Note: the PDK is modified. The flow below ran on IHP SG13G2 with a modified .lib file, in which the cells' delays, pin capacitances and power were randomly rescaled. The results are therefore not those of the original IHP SG13G2. The other PDK files (.lef, .gds, wire RC) are unchanged.

$ cat src/rtl/pc_gen.sv
// Fetch program-counter generator: sequential +2/+4 advance, prioritised redirects,
// debug halt/resume and misaligned-target reporting.

module pc_gen_redir_lane #(
  parameter int ADDR_W = 32,
  parameter int C_EXT  = 1
) (
  input  logic [ADDR_W-1:0] raw,
  output logic [ADDR_W-1:0] aligned,
  output logic              mis
);
  localparam logic [ADDR_W-1:0] MASK = (C_EXT != 0) ? ADDR_W'(1) : ADDR_W'(3);

  assign aligned = raw & ~MASK;
  assign mis     = |(raw & MASK);
endmodule

module pc_gen #(
  parameter int                 ADDR_W    = 32,
  parameter logic [ADDR_W-1:0]  RESET_VEC = '0,
  parameter int                 N_REDIR   = 3,
  parameter int                 C_EXT     = 1
) (
  input  logic                      clk,
  input  logic                      rst_n,
  input  logic                      hold_i,
  input  logic                      step_c_i,
  input  logic [N_REDIR-1:0]        redir_valid_i,
  input  logic [N_REDIR*ADDR_W-1:0] redir_addr_i,
  input  logic                      halt_req_i,
  input  logic                      resume_i,
  input  logic                      fetch_ready_i,
  output logic                      fetch_valid_o,
  output logic [ADDR_W-1:0]         fetch_pc_o,
  output logic                      fetch_kill_o,
  output logic [N_REDIR-1:0]        redir_sel_o,
  output logic                      misalign_o,
  output logic [ADDR_W-1:0]         misalign_addr_o,
  output logic                      halted_o
);
  typedef enum logic [1:0] {BOOT, RUN, HALT} state_t;

  state_t                          state;
  logic [ADDR_W-1:0]               pc;
  logic [N_REDIR-1:0][ADDR_W-1:0]  tgt_raw, tgt_al;
  logic [N_REDIR-1:0]              tgt_mis;
  logic [N_REDIR-1:0]              win_sel;
  logic [ADDR_W-1:0]               win_pc, win_raw, step;
  logic                            win_mis, redir_any;

  assign tgt_raw = redir_addr_i;

  genvar g;
  generate
    for (g = 0; g < N_REDIR; g++) begin : g_lane
      pc_gen_redir_lane #(.ADDR_W(ADDR_W), .C_EXT(C_EXT)) u_lane (
        .raw     (tgt_raw[g]),
        .aligned (tgt_al[g]),
        .mis     (tgt_mis[g])
      );
    end
  endgenerate

  // Scan high to low so the lowest requesting channel is the last one written.
  always_comb begin
    win_sel = '0;
    win_pc  = '0;
    win_raw = '0;
    win_mis = 1'b0;
    for (int k = N_REDIR-1; k >= 0; k--) begin
      if (redir_valid_i[k]) begin
        win_sel    = '0;
        win_sel[k] = 1'b1;
        win_pc     = tgt_al[k];
        win_raw    = tgt_raw[k];
        win_mis    = tgt_mis[k];
      end
    end
  end

  assign redir_any    = |redir_valid_i;
  assign step         = ((C_EXT != 0) && step_c_i) ? ADDR_W'(2) : ADDR_W'(4);
  assign fetch_kill_o = fetch_valid_o & redir_any;
  assign fetch_pc_o   = pc;

  always_ff @(posedge clk) begin
    if (!rst_n) begin
      state           <= BOOT;
      pc              <= RESET_VEC;
      fetch_valid_o   <= 1'b0;
      redir_sel_o     <= '0;
      misalign_o      <= 1'b0;
      misalign_addr_o <= '0;
      halted_o        <= 1'b0;
    end else begin
      redir_sel_o <= win_sel;
      misalign_o  <= redir_any & win_mis;
      if (redir_any && win_mis) misalign_addr_o <= win_raw;

      if (redir_any)
        pc <= win_pc;
      else if (state == RUN && !hold_i && fetch_ready_i)
        pc <= pc + step;

      case (state)
        BOOT: begin
          state         <= RUN;
          fetch_valid_o <= 1'b1;
          halted_o      <= 1'b0;
        end
        RUN: if (halt_req_i) begin
          state         <= HALT;
          fetch_valid_o <= 1'b0;
          halted_o      <= 1'b1;
        end
        HALT: if (resume_i) begin
          state         <= RUN;
          fetch_valid_o <= 1'b1;
          halted_o      <= 1'b0;
        end
        default: begin
          state         <= BOOT;
          fetch_valid_o <= 1'b0;
          halted_o      <= 1'b0;
        end
      endcase
    end
  end
endmodule

$ cat config.mk
export PLATFORM = ihp-sg13g2
export DESIGN_NAME = pc_gen
export DESIGN_NICKNAME = d
export VERILOG_FILES = /design/src/rtl/pc_gen.sv
export SDC_FILE = /design/constraint.sdc
export NUM_CORES = 1
export LEC_CHECK = 0
export BUFFER_PORTS_ARGS = -buffer_cell sg13g2_buf_4
export CAP_MARGIN = 0
export CORE_AREA = 25 25 161 164
export DETAILED_ROUTE_END_ITERATION = 6
export DIE_AREA = 0 0 186 189
export GPL_ROUTABILITY_DRIVEN = 0
export LIB_FILES = /design/modified/sg13g2_stdcell_typ_1p20V_25C.lib
export PLACE_DENSITY = 0.75
export REMOVE_ABC_BUFFERS = 1
export SYNTH_ARGS = -nofsm -noshare
export SYNTH_HDL_FRONTEND = slang
export SYNTH_SLANG_ARGS = --single-unit
$ cat constraint.sdc
create_clock -name clk -period 3.18 [get_ports clk]
set_clock_uncertainty 0.05 [all_clocks]
set_input_delay 0.159 -clock clk [delete_from_list [all_inputs] [get_ports clk]]
set_output_delay 0.159 -clock clk [all_outputs]
set_load 0.005 [all_outputs]
$ cat ihp-sg13g2_excerpts/config.mk
# Some lines of ihp-sg13g2/config.mk
# The design's config.mk overrides what is set with ?=.
export DONT_USE_CELLS += \
sg13g2_lgcp_1 \
sg13g2_sighold \
sg13g2_slgcp_1 \
sg13g2_dfrbp_2
export MIN_ROUTING_LAYER    ?= Metal2
export MAX_ROUTING_LAYER    ?= Metal5
$ cat ihp-sg13g2_excerpts/tech.lef
# Some lines of ihp-sg13g2/lef/sg13g2_tech.lef
LAYER Metal1
  TYPE ROUTING ;
  DIRECTION HORIZONTAL ;
  PITCH 0.42 ;
  WIDTH 0.16 ;
END Metal1
LAYER Metal2
  TYPE ROUTING ;
  DIRECTION VERTICAL ;
  PITCH 0.48 ;
  WIDTH 0.20 ;
END Metal2
LAYER Metal3
  TYPE ROUTING ;
  DIRECTION HORIZONTAL ;
  PITCH 0.42 ;
  WIDTH 0.20 ;
END Metal3
LAYER Metal4
  TYPE ROUTING ;
  DIRECTION VERTICAL ;
  PITCH 0.48 ;
  WIDTH 0.20 ;
END Metal4
LAYER Metal5
  TYPE ROUTING ;
  DIRECTION HORIZONTAL ;
  PITCH 0.42 ;
  WIDTH 0.20 ;
END Metal5
# Some lines of ihp-sg13g2/lef/sg13g2_stdcell.lef
SITE CoreSite
  CLASS CORE ;
  SIZE 0.48 BY 3.78 ;
END CoreSite
$ cat ihp-sg13g2_excerpts/setRC.tcl
# Some lines of ihp-sg13g2/setRC.tcl
# Resistance in kohm and capacitance in pF, per um of wire. Final timing uses extracted values instead.
set_layer_rc -layer Metal2 -resistance 2.53519E-03 -capacitance 1.69121E-04
set_layer_rc -layer Metal3 -resistance 1.54329E-03 -capacitance 1.82832E-04
set_layer_rc -layer Metal4 -resistance 6.31424E-04 -capacitance 1.66454E-04
set_layer_rc -layer Metal5 -resistance 6.84051E-04 -capacitance 8.57431E-05
set_wire_rc -signal -resistance 2.07259E-03 -capacitance 1.73072E-04
set_wire_rc -clock -resistance 2.48603E-03 -capacitance 1.44812E-04
$ cat ihp-sg13g2_excerpts/modified/cells.lib
/* modified .lib: these are not the original PDK's values */
/* An excerpt, not the whole library; the values are the modified ones that the flow read. It holds,
   for a selection of cell families, the type with the most total area after synthesis of run 1.
   Some cells of the worst setup path after layout of run 1 are included. Some of that path's arcs
   have their delay table, with only the index points near the path's slews and loads. Further
   tables are examples, with their first few index points only. Other cells, attributes and tables
   are omitted. */
/* /design/modified/sg13g2_stdcell_typ_1p20V_25C.lib (modified) */
library (sg13g2_stdcell_typ_1p20V_25C) {
  delay_model : table_lookup;
  capacitive_load_unit (1,pf);
  leakage_power_unit : "1pW";
  time_unit : "1ns";
  voltage_unit : "1V";
  nom_voltage : 1.2;
  power_lut_template (POWER_7x7ds1) {
    variable_1 : input_transition_time;
    variable_2 : total_output_net_capacitance;
  }
  lu_table_template (TIMING_DELAY_7x7ds1) {
    variable_1 : input_net_transition;
    variable_2 : total_output_net_capacitance;
  }
  power_lut_template (passive_POWER_7x1ds1) {
    variable_1 : input_transition_time;
  }
  cell (sg13g2_a22oi_1) {
    area : 10.8486;
    cell_leakage_power : 179.136;
    pin (Y) {
      direction : "output";
      function : "!((A1*A2)+(B1*B2))";
      timing () {
        related_pin : "A1";
        timing_sense : negative_unate;
        timing_type : combinational;
        cell_rise (TIMING_DELAY_7x7ds1) {
          index_1 ("0.0186, 0.0966");
          index_2 ("0.001, 0.0234");
          values ( \
            "0.0567791, 0.194827", \
            "0.0861294, 0.229799" \
          );
        }
      }
    }
    pin (A1) {
      direction : "input";
      capacitance : 0.00279325;
      rise_capacitance : 0.00277251;
      fall_capacitance : 0.00281399;
    }
    pin (A2) {
      direction : "input";
      capacitance : 0.00278612;
      rise_capacitance : 0.00283235;
      fall_capacitance : 0.0027399;
    }
    pin (B1) {
      direction : "input";
      capacitance : 0.00273408;
      rise_capacitance : 0.00285754;
      fall_capacitance : 0.00261063;
    }
    pin (B2) {
      direction : "input";
      capacitance : 0.00271385;
      rise_capacitance : 0.00277091;
      fall_capacitance : 0.0026568;
    }
  }
  cell (sg13g2_and2_1) {
    area : 9.072;
    cell_leakage_power : 127.977;
    pin (X) {
      direction : "output";
      function : "(A*B)";
      timing () {
        related_pin : "A";
        timing_sense : positive_unate;
        timing_type : combinational;
        cell_rise (TIMING_DELAY_7x7ds1) {
          index_1 ("0.0186, 0.0966, 0.174");
          index_2 ("0.001, 0.0234");
          values ( \
            "0.0755791, 0.153993", \
            "0.112275, 0.191799", \
            "0.136357, 0.216822" \
          );
        }
      }
    }
    pin (A) {
      direction : "input";
      capacitance : 0.00231373;
      rise_capacitance : 0.00231538;
      fall_capacitance : 0.00231207;
    }
    pin (B) {
      direction : "input";
      capacitance : 0.00230787;
      rise_capacitance : 0.00235644;
      fall_capacitance : 0.00225929;
    }
  }
  cell (sg13g2_buf_1) {
    area : 7.2576;
    cell_leakage_power : 150.031;
    pin (X) {
      direction : "output";
      function : "A";
      timing () {
        related_pin : "A";
        timing_sense : positive_unate;
        timing_type : combinational;
        cell_rise (TIMING_DELAY_7x7ds1) {
          index_1 ("0.0186, 0.0966, 0.174, 0.3294");
          index_2 ("0.0234, 0.039, 0.0648, 0.108");
          values ( \
            "0.12454, 0.171602, 0.249285, 0.379047", \
            "0.161166, 0.208305, 0.285865, 0.415826", \
            "0.184441, 0.23149, 0.309181, 0.438968", \
            "0.21892, 0.265881, 0.343221, 0.472855" \
          );
        }
        cell_fall (TIMING_DELAY_7x7ds1) {
          index_1 ("0.0186, 0.0966");
          index_2 ("0.001, 0.0234, 0.039");
          values ( \
            "0.0569142, 0.116522, 0.154196", \
            "0.0923198, 0.153507, 0.191252" \
          );
        }
      }
    }
    pin (A) {
      direction : "input";
      capacitance : 0.00226339;
      rise_capacitance : 0.00229273;
      fall_capacitance : 0.00223405;
    }
  }
  cell (sg13g2_buf_4) {
    area : 14.5152;
    pin (X) {
      direction : "output";
      function : "A";
      timing () {
        related_pin : "A";
        timing_sense : positive_unate;
        timing_type : combinational;
        cell_fall (TIMING_DELAY_7x7ds1) {
          index_1 ("0.0186, 0.0966");
          index_2 ("0.001, 0.0936");
          values ( \
            "0.0674402, 0.136778", \
            "0.107833, 0.178259" \
          );
        }
      }
    }
    pin (A) {
      direction : "input";
      capacitance : 0.00370215;
      rise_capacitance : 0.0038592;
      fall_capacitance : 0.00354511;
    }
  }
  cell (sg13g2_dfrbpq_1) {
    area : 48.9888;
    cell_leakage_power : 663.671;
    pin (Q) {
      direction : "output";
      function : "IQ";
      timing () {
        related_pin : "CLK";
        timing_sense : non_unate;
        timing_type : rising_edge;
        cell_rise (TIMING_DELAY_7x7ds1) {
          index_1 ("0.0186, 0.0966, 0.174");
          index_2 ("0.001, 0.0234");
          values ( \
            "0.106292, 0.150658", \
            "0.13184, 0.176597", \
            "0.149295, 0.19397" \
          );
        }
      }
    }
    pin (CLK) {
      direction : "input";
      capacitance : 0.00318513;
      rise_capacitance : 0.00341475;
      fall_capacitance : 0.00291724;
      internal_power () {
        rise_power (passive_POWER_7x1ds1) {
          index_1 ("0.0186, 0.0966, 0.174");
          values ( \
            "0.00983165, 0.00948784, 0.00951134" \
          );
        }
      }
    }
    pin (D) {
      direction : "input";
      capacitance : 0.00163256;
      rise_capacitance : 0.00162096;
      fall_capacitance : 0.00164418;
    }
    pin (RESET_B) {
      direction : "input";
      capacitance : 0.00584966;
      rise_capacitance : 0.00586108;
      fall_capacitance : 0.00584014;
    }
    ff (IQ,IQN) {
      clear : "RESET_B'";
      clocked_on : "CLK";
      next_state : "D";
    }
  }
  cell (sg13g2_inv_1) {
    area : 5.4432;
    cell_leakage_power : 43.4722;
    pin (Y) {
      direction : "output";
      function : "!(A)";
      timing () {
        related_pin : "A";
        timing_sense : negative_unate;
        timing_type : combinational;
        cell_rise (TIMING_DELAY_7x7ds1) {
          index_1 ("0.0186, 0.0966");
          index_2 ("0.001, 0.0234, 0.039");
          values ( \
            "0.0222099, 0.0916887, 0.138388", \
            "0.0430201, 0.137569, 0.186129" \
          );
        }
      }
    }
    pin (A) {
      direction : "input";
      capacitance : 0.00321154;
      rise_capacitance : 0.0032695;
      fall_capacitance : 0.0031536;
    }
  }
  cell (sg13g2_mux2_1) {
    area : 18.144;
    cell_leakage_power : 201.998;
    pin (X) {
      direction : "output";
      function : "(!S*A0)+(S*A1)";
      timing () {
        related_pin : "A0";
        timing_sense : positive_unate;
        timing_type : combinational;
        cell_rise (TIMING_DELAY_7x7ds1) {
          index_1 ("0.0186, 0.0966, 0.174");
          index_2 ("0.001, 0.0234, 0.039");
          values ( \
            "0.0614324, 0.116346, 0.150862", \
            "0.0890472, 0.144219, 0.178811", \
            "0.107839, 0.163705, 0.198408" \
          );
        }
      }
      internal_power () {
        related_pin : "S";
        rise_power (POWER_7x7ds1) {
          index_1 ("0.0186, 0.0966, 0.174");
          index_2 ("0.001, 0.0234, 0.039");
          values ( \
            "0.00717065, 0.00747132, 0.00749305", \
            "0.00709849, 0.00738392, 0.00743005", \
            "0.00707384, 0.00730334, 0.007352" \
          );
        }
      }
    }
    pin (A0) {
      direction : "input";
      capacitance : 0.00305861;
      rise_capacitance : 0.00310531;
      fall_capacitance : 0.00301189;
    }
    pin (A1) {
      direction : "input";
      capacitance : 0.00317307;
      rise_capacitance : 0.00321959;
      fall_capacitance : 0.00312655;
    }
    pin (S) {
      direction : "input";
      capacitance : 0.00555534;
      rise_capacitance : 0.00560625;
      fall_capacitance : 0.00550443;
    }
  }
  cell (sg13g2_nand2_1) {
    area : 7.2576;
    cell_leakage_power : 73.9335;
    pin (Y) {
      direction : "output";
      function : "!(A*B)";
      timing () {
        related_pin : "A";
        timing_sense : negative_unate;
        timing_type : combinational;
        cell_rise (TIMING_DELAY_7x7ds1) {
          index_1 ("0.0186, 0.0966");
          index_2 ("0.001, 0.0234");
          values ( \
            "0.0184016, 0.0703568", \
            "0.0354015, 0.104906" \
          );
        }
      }
    }
    pin (A) {
      direction : "input";
      capacitance : 0.00291479;
      rise_capacitance : 0.00295692;
      fall_capacitance : 0.00287266;
    }
    pin (B) {
      direction : "input";
      capacitance : 0.0030079;
      rise_capacitance : 0.00312699;
      fall_capacitance : 0.0028888;
    }
  }
  cell (sg13g2_nor2_1) {
    area : 7.2576;
    pin (Y) {
      direction : "output";
      function : "!(A+B)";
      timing () {
        related_pin : "B";
        timing_sense : negative_unate;
        timing_type : combinational;
        cell_fall (TIMING_DELAY_7x7ds1) {
          index_1 ("0.0966, 0.174, 0.3294, 0.6408");
          index_2 ("0.001, 0.0234, 0.039");
          values ( \
            "0.0505399, 0.140144, 0.183913", \
            "0.063816, 0.180364, 0.23188", \
            "0.080577, 0.240504, 0.306898", \
            "0.102169, 0.328518, 0.418949" \
          );
        }
      }
    }
    pin (A) {
      direction : "input";
      capacitance : 0.00282783;
      rise_capacitance : 0.00280133;
      fall_capacitance : 0.00285434;
    }
    pin (B) {
      direction : "input";
      capacitance : 0.00271473;
      rise_capacitance : 0.00278328;
      fall_capacitance : 0.00264617;
    }
  }
  cell (sg13g2_nor2b_1) {
    area : 9.072;
    cell_leakage_power : 88.5754;
    pin (Y) {
      direction : "output";
      function : "!(A+!B_N)";
    }
    pin (A) {
      direction : "input";
      capacitance : 0.00271884;
      rise_capacitance : 0.00278756;
      fall_capacitance : 0.00265011;
    }
    pin (B_N) {
      direction : "input";
      capacitance : 0.00210731;
      rise_capacitance : 0.0021354;
      fall_capacitance : 0.00207924;
    }
  }
  cell (sg13g2_nor3_2) {
    area : 16.3296;
    pin (Y) {
      direction : "output";
      function : "!(A+B+C)";
      timing () {
        related_pin : "B";
        timing_sense : negative_unate;
        timing_type : combinational;
        cell_rise (TIMING_DELAY_7x7ds1) {
          index_1 ("0.0186, 0.0966, 0.174");
          index_2 ("0.001, 0.0468");
          values ( \
            "0.0756961, 0.315192", \
            "0.104415, 0.349231", \
            "0.121452, 0.37987" \
          );
        }
      }
    }
    pin (A) {
      direction : "input";
      capacitance : 0.00535651;
      rise_capacitance : 0.00529534;
      fall_capacitance : 0.00541769;
    }
    pin (B) {
      direction : "input";
      capacitance : 0.00534917;
      rise_capacitance : 0.00534764;
      fall_capacitance : 0.0053507;
    }
    pin (C) {
      direction : "input";
      capacitance : 0.00518182;
      rise_capacitance : 0.00534113;
      fall_capacitance : 0.0050225;
    }
  }
  cell (sg13g2_o21ai_1) {
    area : 9.072;
    cell_leakage_power : 168.431;
    pin (Y) {
      direction : "output";
      function : "!((A1+A2)*B1)";
      timing () {
        related_pin : "A1";
        timing_sense : negative_unate;
        timing_type : combinational;
        cell_rise (TIMING_DELAY_7x7ds1) {
          index_1 ("0.0186, 0.0966");
          index_2 ("0.001, 0.0234");
          values ( \
            "0.0421101, 0.140885", \
            "0.0600694, 0.1613" \
          );
        }
      }
      internal_power () {
        related_pin : "B1";
        rise_power (POWER_7x7ds1) {
          index_1 ("0.0186, 0.0966, 0.174");
          index_2 ("0.001, 0.0234");
          values ( \
            "0.00195054, 0.00254204", \
            "0.0017739, 0.00227019", \
            "0.00194467, 0.00210359" \
          );
        }
      }
    }
    pin (A1) {
      direction : "input";
      capacitance : 0.00364127;
      rise_capacitance : 0.00374131;
      fall_capacitance : 0.00354123;
    }
    pin (A2) {
      direction : "input";
      capacitance : 0.00360785;
      rise_capacitance : 0.00380974;
      fall_capacitance : 0.00340595;
    }
    pin (B1) {
      direction : "input";
      capacitance : 0.0034664;
      rise_capacitance : 0.00356359;
      fall_capacitance : 0.00336921;
    }
  }
  cell (sg13g2_or4_1) {
    area : 14.5152;
    cell_leakage_power : 83.153;
    pin (X) {
      direction : "output";
      function : "(A+B+C+D)";
      timing () {
        related_pin : "A";
        timing_sense : positive_unate;
        timing_type : combinational;
        cell_rise (TIMING_DELAY_7x7ds1) {
          index_1 ("0.0186, 0.0966, 0.174");
          index_2 ("0.001, 0.0234, 0.039");
          values ( \
            "0.0533645, 0.108381, 0.143287", \
            "0.0873977, 0.142293, 0.177211", \
            "0.110915, 0.166786, 0.201577" \
          );
        }
      }
    }
    pin (A) {
      direction : "input";
      capacitance : 0.00209616;
      rise_capacitance : 0.00210683;
      fall_capacitance : 0.00208549;
    }
    pin (B) {
      direction : "input";
      capacitance : 0.00202269;
      rise_capacitance : 0.00205112;
      fall_capacitance : 0.00199427;
    }
    pin (C) {
      direction : "input";
      capacitance : 0.00199616;
      rise_capacitance : 0.00203745;
      fall_capacitance : 0.00195487;
    }
    pin (D) {
      direction : "input";
      capacitance : 0.00192965;
      rise_capacitance : 0.00201412;
      fall_capacitance : 0.00184519;
    }
  }
  cell (sg13g2_tiehi) {
    area : 7.2576;
    cell_leakage_power : 44.1302;
    pin (L_HI) {
      direction : "output";
      function : "1";
    }
  }
  cell (sg13g2_xor2_1) {
    area : 14.5152;
    cell_leakage_power : 138.613;
    pin (X) {
      direction : "output";
      function : "(A^B)";
      timing () {
        related_pin : "A";
        timing_sense : non_unate;
        timing_type : combinational;
        cell_rise (TIMING_DELAY_7x7ds1) {
          index_1 ("0.0186, 0.0966");
          index_2 ("0.001, 0.0234");
          values ( \
            "0.04933, 0.16016", \
            "0.0733653, 0.187964" \
          );
        }
      }
    }
    pin (A) {
      direction : "input";
      capacitance : 0.00603253;
      rise_capacitance : 0.00610433;
      fall_capacitance : 0.00596072;
    }
    pin (B) {
      direction : "input";
      capacitance : 0.00539239;
      rise_capacitance : 0.00547761;
      fall_capacitance : 0.00530717;
    }
  }
}
Results with the modified .lib:
# Word level (Yosys, flattened, before mapping)
# Cells that the tools add are included.
# word_totals
ff_bits,72
in_bits,106
out_inout_bits,71
elab_cells,51
# op_classes
muxes,24
add_sub_neg,1
bitwise,3
n_eq_ne,4
n_reduce_logical,10
# ops
op,count
$mux 32,8
$add 32x3->32,1
$mux 1,8
$mux 2,3
$mux 3,2
$pmux 2 s3,1
$reduce_or 3->1,2
$ne 2x2->1 const B,2
$logic_and 1x1->1,3
$pmux 1 s3,1
$and 1x1->1,2
$eq 2x1->1 const B,1
$eq 2x2->1 const B,1
$logic_not 2->1,1
$pmux 1 s2,1
$reduce_and 2->1,1
$reduce_bool 2->1,1
$reduce_or 2->1,1
$logic_not 1->1,1
$not 1->1,1

# Longest topological paths before layout
# Gate-level depths: netlist of run 1.
# logic_depth
depth_word,5
ltp_mapped,8
ltp_nobuf,5

# Cells and area by module
# Synthesis of run 1 repeated with hierarchy kept, for this count alone.
# unflattened
hier_cells,782
area_unflattened_um2,10125.6
# by_module_without_submodules
mod,seq_area_each_um2,area_each_um2,cells_each,n_inst
pc_gen,3429.2,9385.4,680,1
pc_gen_redir_lane,0.0,246.8,34,3

# Worst setup path before layout of run 1
# Ideal clock, no wire load.
# synth_path
path_kind,flip-flop to flip-flop
start,register pc[8] (netlist: fetch_pc_o[8])
end,register pc[20] (netlist: fetch_pc_o[20])
stages_incl_launch_ff,8
t_arrival_ns,1.027
setup_slack_ns,2.007
path_buffers,2
path_cell_list,dfrbpq_1 > and4_1 > and4_1 > buf_2 > buf_8 > nand4_1 > a21o_1 > a221oi_1
# synth_via
elab_chain_cells,3
# synth_rtl
element,line_no,source
from (decl),44,logic [ADDR_W-1:0] pc;
from (signal assigned),101,pc <= win_pc;
from (signal assigned),103,pc <= pc + step;
$add 32x3->32,103,
$mux 32,102,else if (state == RUN && !hold_i && fetch_ready_i)
$mux 32,100,if (redir_any)
# Every way passes these cells. The select of a mux whose other input is x is not followed.
# A chain may end at the register's enable or synchronous reset.

# Worst setup path after layout of run 1
# layout_path
start,input port redir_valid_i[1]
end,output port fetch_kill_o
# layout_via
elab_chain_cells,2
# layout_rtl
element,line_no,source
from (decl),28,"input logic [N_REDIR-1:0] redir_valid_i,"
$reduce_or 3->1,81,assign redir_any = |redir_valid_i;
$and 1x1->1,83,assign fetch_kill_o = fetch_valid_o & redir_any;
to (decl),35,"output logic fetch_kill_o,"
# Every way passes these cells.

# Cells and area after synthesis of run 1, for the excerpt's cell types
# synth_cells_by_type
cell_type,count,area_um2
dfrbpq_1,69,3380.2
mux2_1,33,598.8
o21ai_1,60,544.3
and2_1,42,381.0
nand2_1,46,333.8
a22oi_1,29,314.6
nor2b_1,27,244.9
buf_1,29,210.5
inv_1,25,136.1
nor2_1,16,116.1
or4_1,5,72.6
nor3_2,1,16.3
buf_4,1,14.5
xor2_1,1,14.5
tiehi,1,7.3
other types (17),157,1700.1
all cells,542,8085.7

# Slew, load and delay along the final worst setup path of run 1
# Loads are pin plus wire capacitance. Wire resistance can move a delay away from a plain table lookup.
# layout_path_start
path_kind,input port to output port
input_arrival_ns,0.1590
# layout_arcs
cell_type,pins,edge_in_out,wire_delay_in_ns,in_slew_ns,output_load_pF,arc_delay_ns,out_arrival_ns
buf_4,A to X,fall to fall,0.0001,0.0001,0.0455,0.0901,0.2492
buf_1,A to X,fall to fall,0.0001,0.0516,0.0250,0.1360,0.3853
nor3_2,B to Y,fall to rise,0.0002,0.0904,0.0360,0.2885,0.6739
buf_1,A to X,rise to rise,0.0009,0.2962,0.0292,0.2290,0.9038
buf_1,A to X,rise to rise,0.0002,0.1365,0.0429,0.2313,1.1353
nor2_1,B to Y,rise to fall,0.0012,0.1943,0.0041,0.0829,1.2194
buf_4,A to X,fall to fall,0.0000,0.0581,0.0092,0.0940,1.3134
# layout_path_end
t_arrival_ns,1.3136
required_time_ns,2.9710
setup_slack_ns,1.6574

Results with the modified .lib:
==> results.md, run 1 <==
* Commonest non-fill, non-tap cell in the layout: buf_4
* ANT cells at 0
* Crit start category: input pin
* # setup viols final at 0
* Ranking of synthesized cells by area: dfrbpq_1 42%, mux2_1 7.4%, o21ai_1 6.7%
* Final setup TNS at 0 ns
* Slew margin rel. at 0.859
* Switching Fraction at 0.233
* Hpwl dp at ~20000 um
* Prevailing post-synth register cell: dfrbpq_1
* XOR/XNOR share of the synthesized area at 0.00180
* Final slew viol count at 0
* Post-Route WL at around 23000 um
* Post-Syn Area at 8090 um^2
* CTS root buf: buf_4
* Nets at 927
* Port buffer count at 175
* Mux cell area share after synthesis at 0.0741
* End of the critical path: fetch_kill_o
* Number of DRC markers in iteration 0 at 225
* Number of max-cap violations at 0
* Vias in the first global route at 4870
* Sw Pwr at 0.453 mW
* Post-synthesis compound-gate area fraction at 0.169
* CTS sink cnt at between 60 and 70
* Initial antenna violation count at 0
* Critical path required time at 2.97 ns
* Global-route wire length before repair at 34500 um
* Max clock buf depth at 2
* Post-Place Cell Area at between 10000 and 15000 um^2
* Area Growth Syn to Fin at 45.1%
* Crit Path Class: in -> out
* Synth area leader: dfrbpq_1
* Finished Cell Area at 11700 um^2
* Commonest cells after routing, fill and taps aside: 176 x buf_4, 69 x dfrbpq_1, 69 x tiehi
* Via Count at approximately 4700
* Reg2Reg Setup Slack at 1.67 ns
* Worst slew pin tran at 0.353 ns
* Syn. warnings at 1
* Failing checks: fanout limit
* RSZ-0062 raised after global routing: no
* Initial Utilization at 0.439
* Clock network power share at 0.265
* CTS tree: built
* Largest family of logic cells by synthesized area: simple AND/OR/NAND/NOR gates
* Die ar. at 35200 um^2
* Post-CTS Setup Repair Bufs at 0
* Pleak at 462 nW
* Residual DRC at 0
* Max FO, Critical Path at 8
* Max-fanout violation count at 1
* Hold-fix buffers, CTS at 12
* Sequential fraction of the synthesis area at 0.418
* Row count at 36
* Num tapcells at 0
* #FFs+latches synth at 69
* FF-to-FF Start: halted_o
* Io pins at 177
* Worst-path clk slew at 0.04 ns
* Fin crit period at 1.52 ns
* Status: finished, violations left
* Internal at 1.49 mW
* Top cell type's share of synthesized area at 0.418
* Simple-Gate Fraction of Synth Area at 0.266
* Netlist cell types at 32
* WL per Instance at 28.2 um
* CTS resizes at 0
* Worst path arrival time at 1.31 ns
* Die width at around 190 um
* Pwr per Cell Area at 166 nW/um^2
* Setup crit end kind: output pin
* Std-Cell Core Area at 18400 um^2
* # H-tree levels at 4
* Fraction of layout cells with a size suffix above 1 at 0.234
* Hold Crit Class: in -> reg
* Crit. Startpoint: redir_valid_i[1]
* Total global routing overflow at 0
* Total track usage at 0.0880
* Fmax at 657 MHz
* Die Y at roughly 190 um
* CTS buffer count at 17
* ANT nets after route at 0
* Combinational share of power at 0.152
* Sequential power share at 0.583
* Clock latency at the later pin of the worst-skew pair at 0.36 ns
* Cells after synthesis at 542
* FF-to-FF End: fetch_pc_o[8]
* Maximum vdd drop at 2200 uV
* Vias per inst at 5.70
* Final Hold Fails at 0
* Drt first pass iters at 4
* Largest net degree at the start of global routing at 17
* Final worst path period share at 0.479
* Syn_area_per_cell at 14.9 um^2
* Reg2Reg Depth at 7
-- power groups by stage --
stage	combinational [mW]	clock (mW)	sequential, mW
after detailed placement	0.288	0	1.15
after CTS	0.296	0.530	1.13
after floorplan	0.128	0	1.14
after global placement	0.280	0	1.14
after global routing	0.329	0.567	1.14
final	0.296	0.515	1.13
-- Yosys cell counts (all sizes together) (3+ instances only) --
cell type	n
dfrbpq	69
o21ai	60
buf	47
nand2	46
and2	42
mux2	33
a21oi	29
a22oi	29
nor2b	27
nor3	27
inv	25
nand3	16
nand4	16
nor2	16
a221oi	10
and3	10
and4	10
a21o	8
nand2b	6
or4	5
nand3b	3
nor4	3
-- sequential cells by signal, indices dropped and copies added (netlist names) --
| register | flops |
|---|---|
| misalign_addr_o | 32 |
| misalign_o | 1 |
| redir_sel_o | 3 |
| fetch_pc_o | 31 |
| fetch_valid_o | 1 |
| halted_o | 1 |
-- logic make-up (layout without fill, tap and decap cells) --
logic type | count (synthesis) | in the layout
and+or+nand+nor | 229 | 229
buffers and inverters | 72 | 292
DFF | 69 | 69
other | 2 | 70
muxes | 33 | 33
AOI/OAI and AO/OA | 136 | 136
xor gates and xnor gates | 1 | 1
-- worst min path at each step --
stage	startpoint	end	slack (ns)	cells past startpoint
6_report	redir_addr_i[23]	fetch_pc_o[23]	0.01	5
5_1_grt	redir_addr_i[6]	fetch_pc_o[6]	0.00005	5
4_1_cts	redir_addr_i[6]	fetch_pc_o[6]	0.001	5
3_5_place_dp	misalign_addr_o[0]	misalign_addr_o[0]	0.18	2
3_3_place_gp	misalign_addr_o[0]	misalign_addr_o[0]	0.17	2
2_1_floorplan	misalign_addr_o[0]	misalign_addr_o[0]	0.16	2
-- per-layer routing --
metal	part of all wire	wire length [um]	vias up	GRT usage
Metal5	0	0	-	0
Metal4	0.026	606	0	0.00138
Metal3	0.43	10000	114	0.136
Metal2	0.55	12800	2142	0.223
Metal1	-	-	2478	-
-- through the flow --
step	total power, mW	instances	utilization	worst slack (ns)	hold slack (ns)
finish	1.94	830	0.637	1.66	0.0121
global route	2.03	830	0.637	1.53	0.0000501
CTS	1.96	829	0.636	1.64	0.00118
detailed placement	1.43	789	0.601	1.49	0.178
global placement	1.42	789	0.601	1.52	0.172
floorplan	1.26	563	-	1.59	0.161
-- final cells by class --
class	count	area [um^2]
Clock inverter	11	59.9
Tie cell	70	508
Multi-Input combinational cell	399	4130
Sequential cell	69	3380
Inverter	25	136
Timing Repair Buffer	239	3120
Clock buffer	17	392
Fill cell	959	6690
-- worst max-delay path: stages --
cell and delay [ns]:
buf_4 0.09, buf_1 0.14, nor3_2 0.29, buf_1 0.23, buf_1 0.23, nor2_1 0.08
buf_4 0.09
Note: power is estimated with default switching activity, not from simulation.
==> run 2, diff against run 1 <==
--- a/config.mk
+++ b/config.mk
@@ -5,14 +5,15 @@
 export SDC_FILE = /design/constraint.sdc
 export NUM_CORES = 1
 export LEC_CHECK = 0
+export ABC_AREA = 1
 export BUFFER_PORTS_ARGS = -buffer_cell sg13g2_buf_4
 export CAP_MARGIN = 0
-export CORE_AREA = 25 25 161 164
+export CORE_AREA = 25 25 157 160
 export DETAILED_ROUTE_END_ITERATION = 6
-export DIE_AREA = 0 0 186 189
+export DIE_AREA = 0 0 182 185
 export GPL_ROUTABILITY_DRIVEN = 0
 export LIB_FILES = /design/modified/sg13g2_stdcell_typ_1p20V_25C.lib
-export PLACE_DENSITY = 0.75
+export PLACE_DENSITY = 0.79
 export REMOVE_ABC_BUFFERS = 1
 export SYNTH_ARGS = -nofsm -noshare
 export SYNTH_HDL_FRONTEND = slang
==> constraint.sdc (replaced) <==
create_clock -name clk -period 1.31 [get_ports clk]
set_clock_uncertainty 0.05 [all_clocks]
set_input_delay 0.0655 -clock clk [delete_from_list [all_inputs] [get_ports clk]]
set_output_delay 0.0655 -clock clk [all_outputs]
set_load 0.005 [all_outputs]
Results with the modified .lib:
==> run 2 against run 1 <==
The run ends with fanout limit, setup timing unresolved. Total power increased to 2.6 times the previous value. Combinational power increased to 3.3 times the previous value. Critical path depth grew 12. Sequential power is 150% higher. Core utilization is 12 points higher. Final cell count increased by 22%. Register-to-register slack got worse by 2.0 ns. Die area shrank 4.2%. Critical endpoint is now fetch_pc_o[16]. Largest cell class is now non-clock buffers. Largest power group unchanged. Highest routed layer unchanged.
==> results.md, run 2 <==
* Metal2 wire length at 13700 um (+7.1%)
* Clock latency at the later pin of the worst-skew pair at 0.37 ns (about the same)
* Cell with the most instances after synthesis: nand2_1
* Number of max-cap violations at 0 (unchanged)
* Hold WS at 0.0134 ns (+0.00127 ns)
* Residual DRC at 0 (unchanged)
* Crit Path Class: reg -> reg
* Critical path required time at 1.55 ns (-1.42 ns)
* Ranking of synthesized cells by area: dfrbpq_1 44%, o21ai_1 12%, nand2_1 11%
* Die Y at 185 um (-2.1%)
* CTS buffer count at 17 (unchanged)
* RSZ-0062 raised after global routing: yes
* Top reg by flops: misalign_addr_o
* Inst Count DP at 900 (+14%)
* Die width at 182 um (-2.2%)
* Global-route wire length before repair at 37800 um (+9.4%)
* WL per Instance at 24.8 um (-12%)
* Pwr Total at 5.04 mW (+160%)
* Fmax at 598 MHz
* Die ar. at 33700 um^2 (-4.2%)
* Initial antenna violation count at 0 (unchanged)
* Worst slew pin tran at 0.283 ns (-0.0705 ns)
* CTS tree: built
* Prevailing post-synth register cell: dfrbpq_1
* Worst path arrival time at 1.91 ns (+0.60 ns)
* Final slew viol count at 0 (unchanged)
* Place WS at -0.355 ns (-1.84 ns)
* Fin worst setup slack at -0.362 ns (-2.02 ns)
* Final Non-Filler Cells at 1009 (+22%)
* Commonest cells in the netlist: 117 x nand2_1, 103 x o21ai_1, 86 x inv_1, 75 x nand3_1, 69 x dfrbpq_1
* Post-Syn Area at 7630 um^2 (-5.6%)
* Netlist cell types at 26 (-19%)
* Largest register FFs at 32 (unchanged)
* Nets at 1106 (+19%)
* Pleak at 408 nW (-12%)
* Setup crit end kind: flip-flop
* Syn. warnings at 1 (unchanged)
* Number of DRC markers in iteration 0 at 328 (+46%)
* Commonest non-fill, non-tap cell in the layout: buf_4
* Sequential fraction of the synthesis area at 0.443 (+0.0249)
* Max FO, Critical Path at 4 (-4)
* Commonest cells after routing, fill and taps aside: 190 x buf_4, 109 x nand2_1, 103 x o21ai_1
* Vias in the first global route at 5282 (+8.5%)
* Final worst path period share at 1.28
* Slew margin rel. at 0.887 (+0.0281)
* Hold Crit Class: in -> reg
* Number of fill cells at 726 (-24%)
* CTS root buf: buf_4
* WL Metal4 at 1160 um (+91%)
* Fraction of layout cells with a size suffix above 1 at 0.261 (+0.0269)
* Final Hold Fails at 0 (unchanged)
* Post-Route WL at 25000 um (+6.9%)
* Row count at 35 (-2.8%)
* Maximum vdd drop at 13300 uV (+500%)
* Synth area leader: dfrbpq_1
* Vias per inst at 5.28 (-7.4%)
* # H-tree levels at 4 (unchanged)
* Pwr per Cell Area at 384 nW/um^2 (+130%)
* Initial Utilization at 0.439 (-0.000445)
* CTS sink cnt at 69 (unchanged)
* Hpwl dp at 19200 um (-1.9%)
* Area Growth Syn to Fin at 72.2%
* Syn_area_per_cell at 12.8 um^2 (-14%)
* Total global routing overflow at 0 (unchanged)
* Fin crit period at 1.67 ns
* Total track usage at 0.0999 (+0.0120)
* Cells after synthesis at 596 (+10%)
* Via Count at 5328 (+13%)
* Reg2Reg Setup Slack at -0.36 ns (-2.03 ns)
* Largest net degree at the start of global routing at 17 (unchanged)
* Top cell type's share of synthesized area at 0.443 (+0.0249)
* Io pins at 177 (unchanged)
* Drt first pass iters at 4 (unchanged)
* Crit start category: flip-flop
* Metal3 Wirelength at 10200 um (+1.6%)
* Status: finished, violations left
* Worst-path clk slew at 0.04 ns (about the same)
* ANT cells at 0 (unchanged)
* Max-fanout violation count at 1 (unchanged)
* Failing checks: fanout limit, setup timing
* ANT nets after route at 0 (unchanged)
* Port buffer count at 175 (unchanged)
* Std-Cell Core Area at 17400 um^2 (-5.5%)
* Num tapcells at 0 (unchanged)
* Fin util at 0.755 (+0.118)
* #FFs+latches synth at 69 (unchanged)
* # setup viols final at 20 (+20)
* Max clock buf depth at 2 (unchanged)
==> run 2: cell families (layout without fill, tap and decap cells) <==
family | Yosys count | count (layout) | share of synthesized area
flops | 69 | 69 | 0.443
simple gates | 249 | 249 | 0.273
compound gates | 148 | 148 | 0.178
buf+inv | 127 | 472 | 0.102
other cells | 2 | 70 | 0.00190
xor+xnor | 1 | 1 | 0.00190
==> run 2: area by class of cell <==
type | count | area, um^2 | share of cell area
sequential | 69 | 3380 | 0.257
timing repair buffer | 357 | 4770 | 0.363
multi-input combinational | 398 | 3540 | 0.269
clock buffer | 17 | 392 | 0.0298
clock inverter | 11 | 59.9 | 0.00456
tie | 70 | 508 | 0.0387
inverter | 87 | 492 | 0.0374
==> run 2: through the flow <==
stage / setup TNS (ns) / instance area [um^2]
2_1_floorplan: -67.89 / 7820
3_3_place_gp: -2.58 / 11400
3_5_place_dp: -5.13 / 11400
4_1_cts: -5.92 / 13100
5_1_grt: -8.80 / 13100
6_report: -5.31 / 13100
==> run 2: worst max-delay path, stage by stage, from the launching register on <==
cell	delay [ns]
dfrbpq_2	0.14
inv_4	0.03
nand2_2	0.02
nand4_1	0.12
nor2b_2	0.10
nand4_1	0.14
nor2b_2	0.10
buf_2	0.11
nand2_2	0.04
nor2_2	0.07
inv_2	0.05
nor2_2	0.09
nand2_2	0.07
nor2_2	0.11
nand2_2	0.09
o21ai_1	0.07
a21oi_2	0.04
nand3b_1	0.09
nand3_1	0.04
inv_1	0.03
==> run 2: power breakdown <==
group,internal [mW],switching [mW]
clock network,0.597,0.669
logic,0.469,0.501
registers,2.72,0.0857
==> run 2: final timing paths <==
| check | start | end | depth (start not counted) |
|---|---|---|---|
| worst max-delay path | fetch_pc_o[1] | fetch_pc_o[16] | 19 |
| worst min-delay path | redir_addr_i[85] | misalign_addr_o[21] | 6 |
| worst max register to register | fetch_pc_o[1] | fetch_pc_o[16] | 19 |
| worst min register to register | misalign_addr_o[11] | misalign_addr_o[11] | 2 |
==> run 2: per-layer routing <==
metal	up-vias	share of wire	track usage
Metal1	2753	-	-
Metal2	2380	0.55	0.271
Metal3	195	0.41	0.144
Metal4	0	0.046	0.00135
Metal5	-	0	0
==> run 2: what timing repair did <==
action	CTS	global route
cloned	0	0
pin swaps	7	13
setup buffers	15	7
endpoints found under the hold margin	66	0
setup endpoints to repair	20	31
gates resized for setup	21	10
hold buffers	70	0
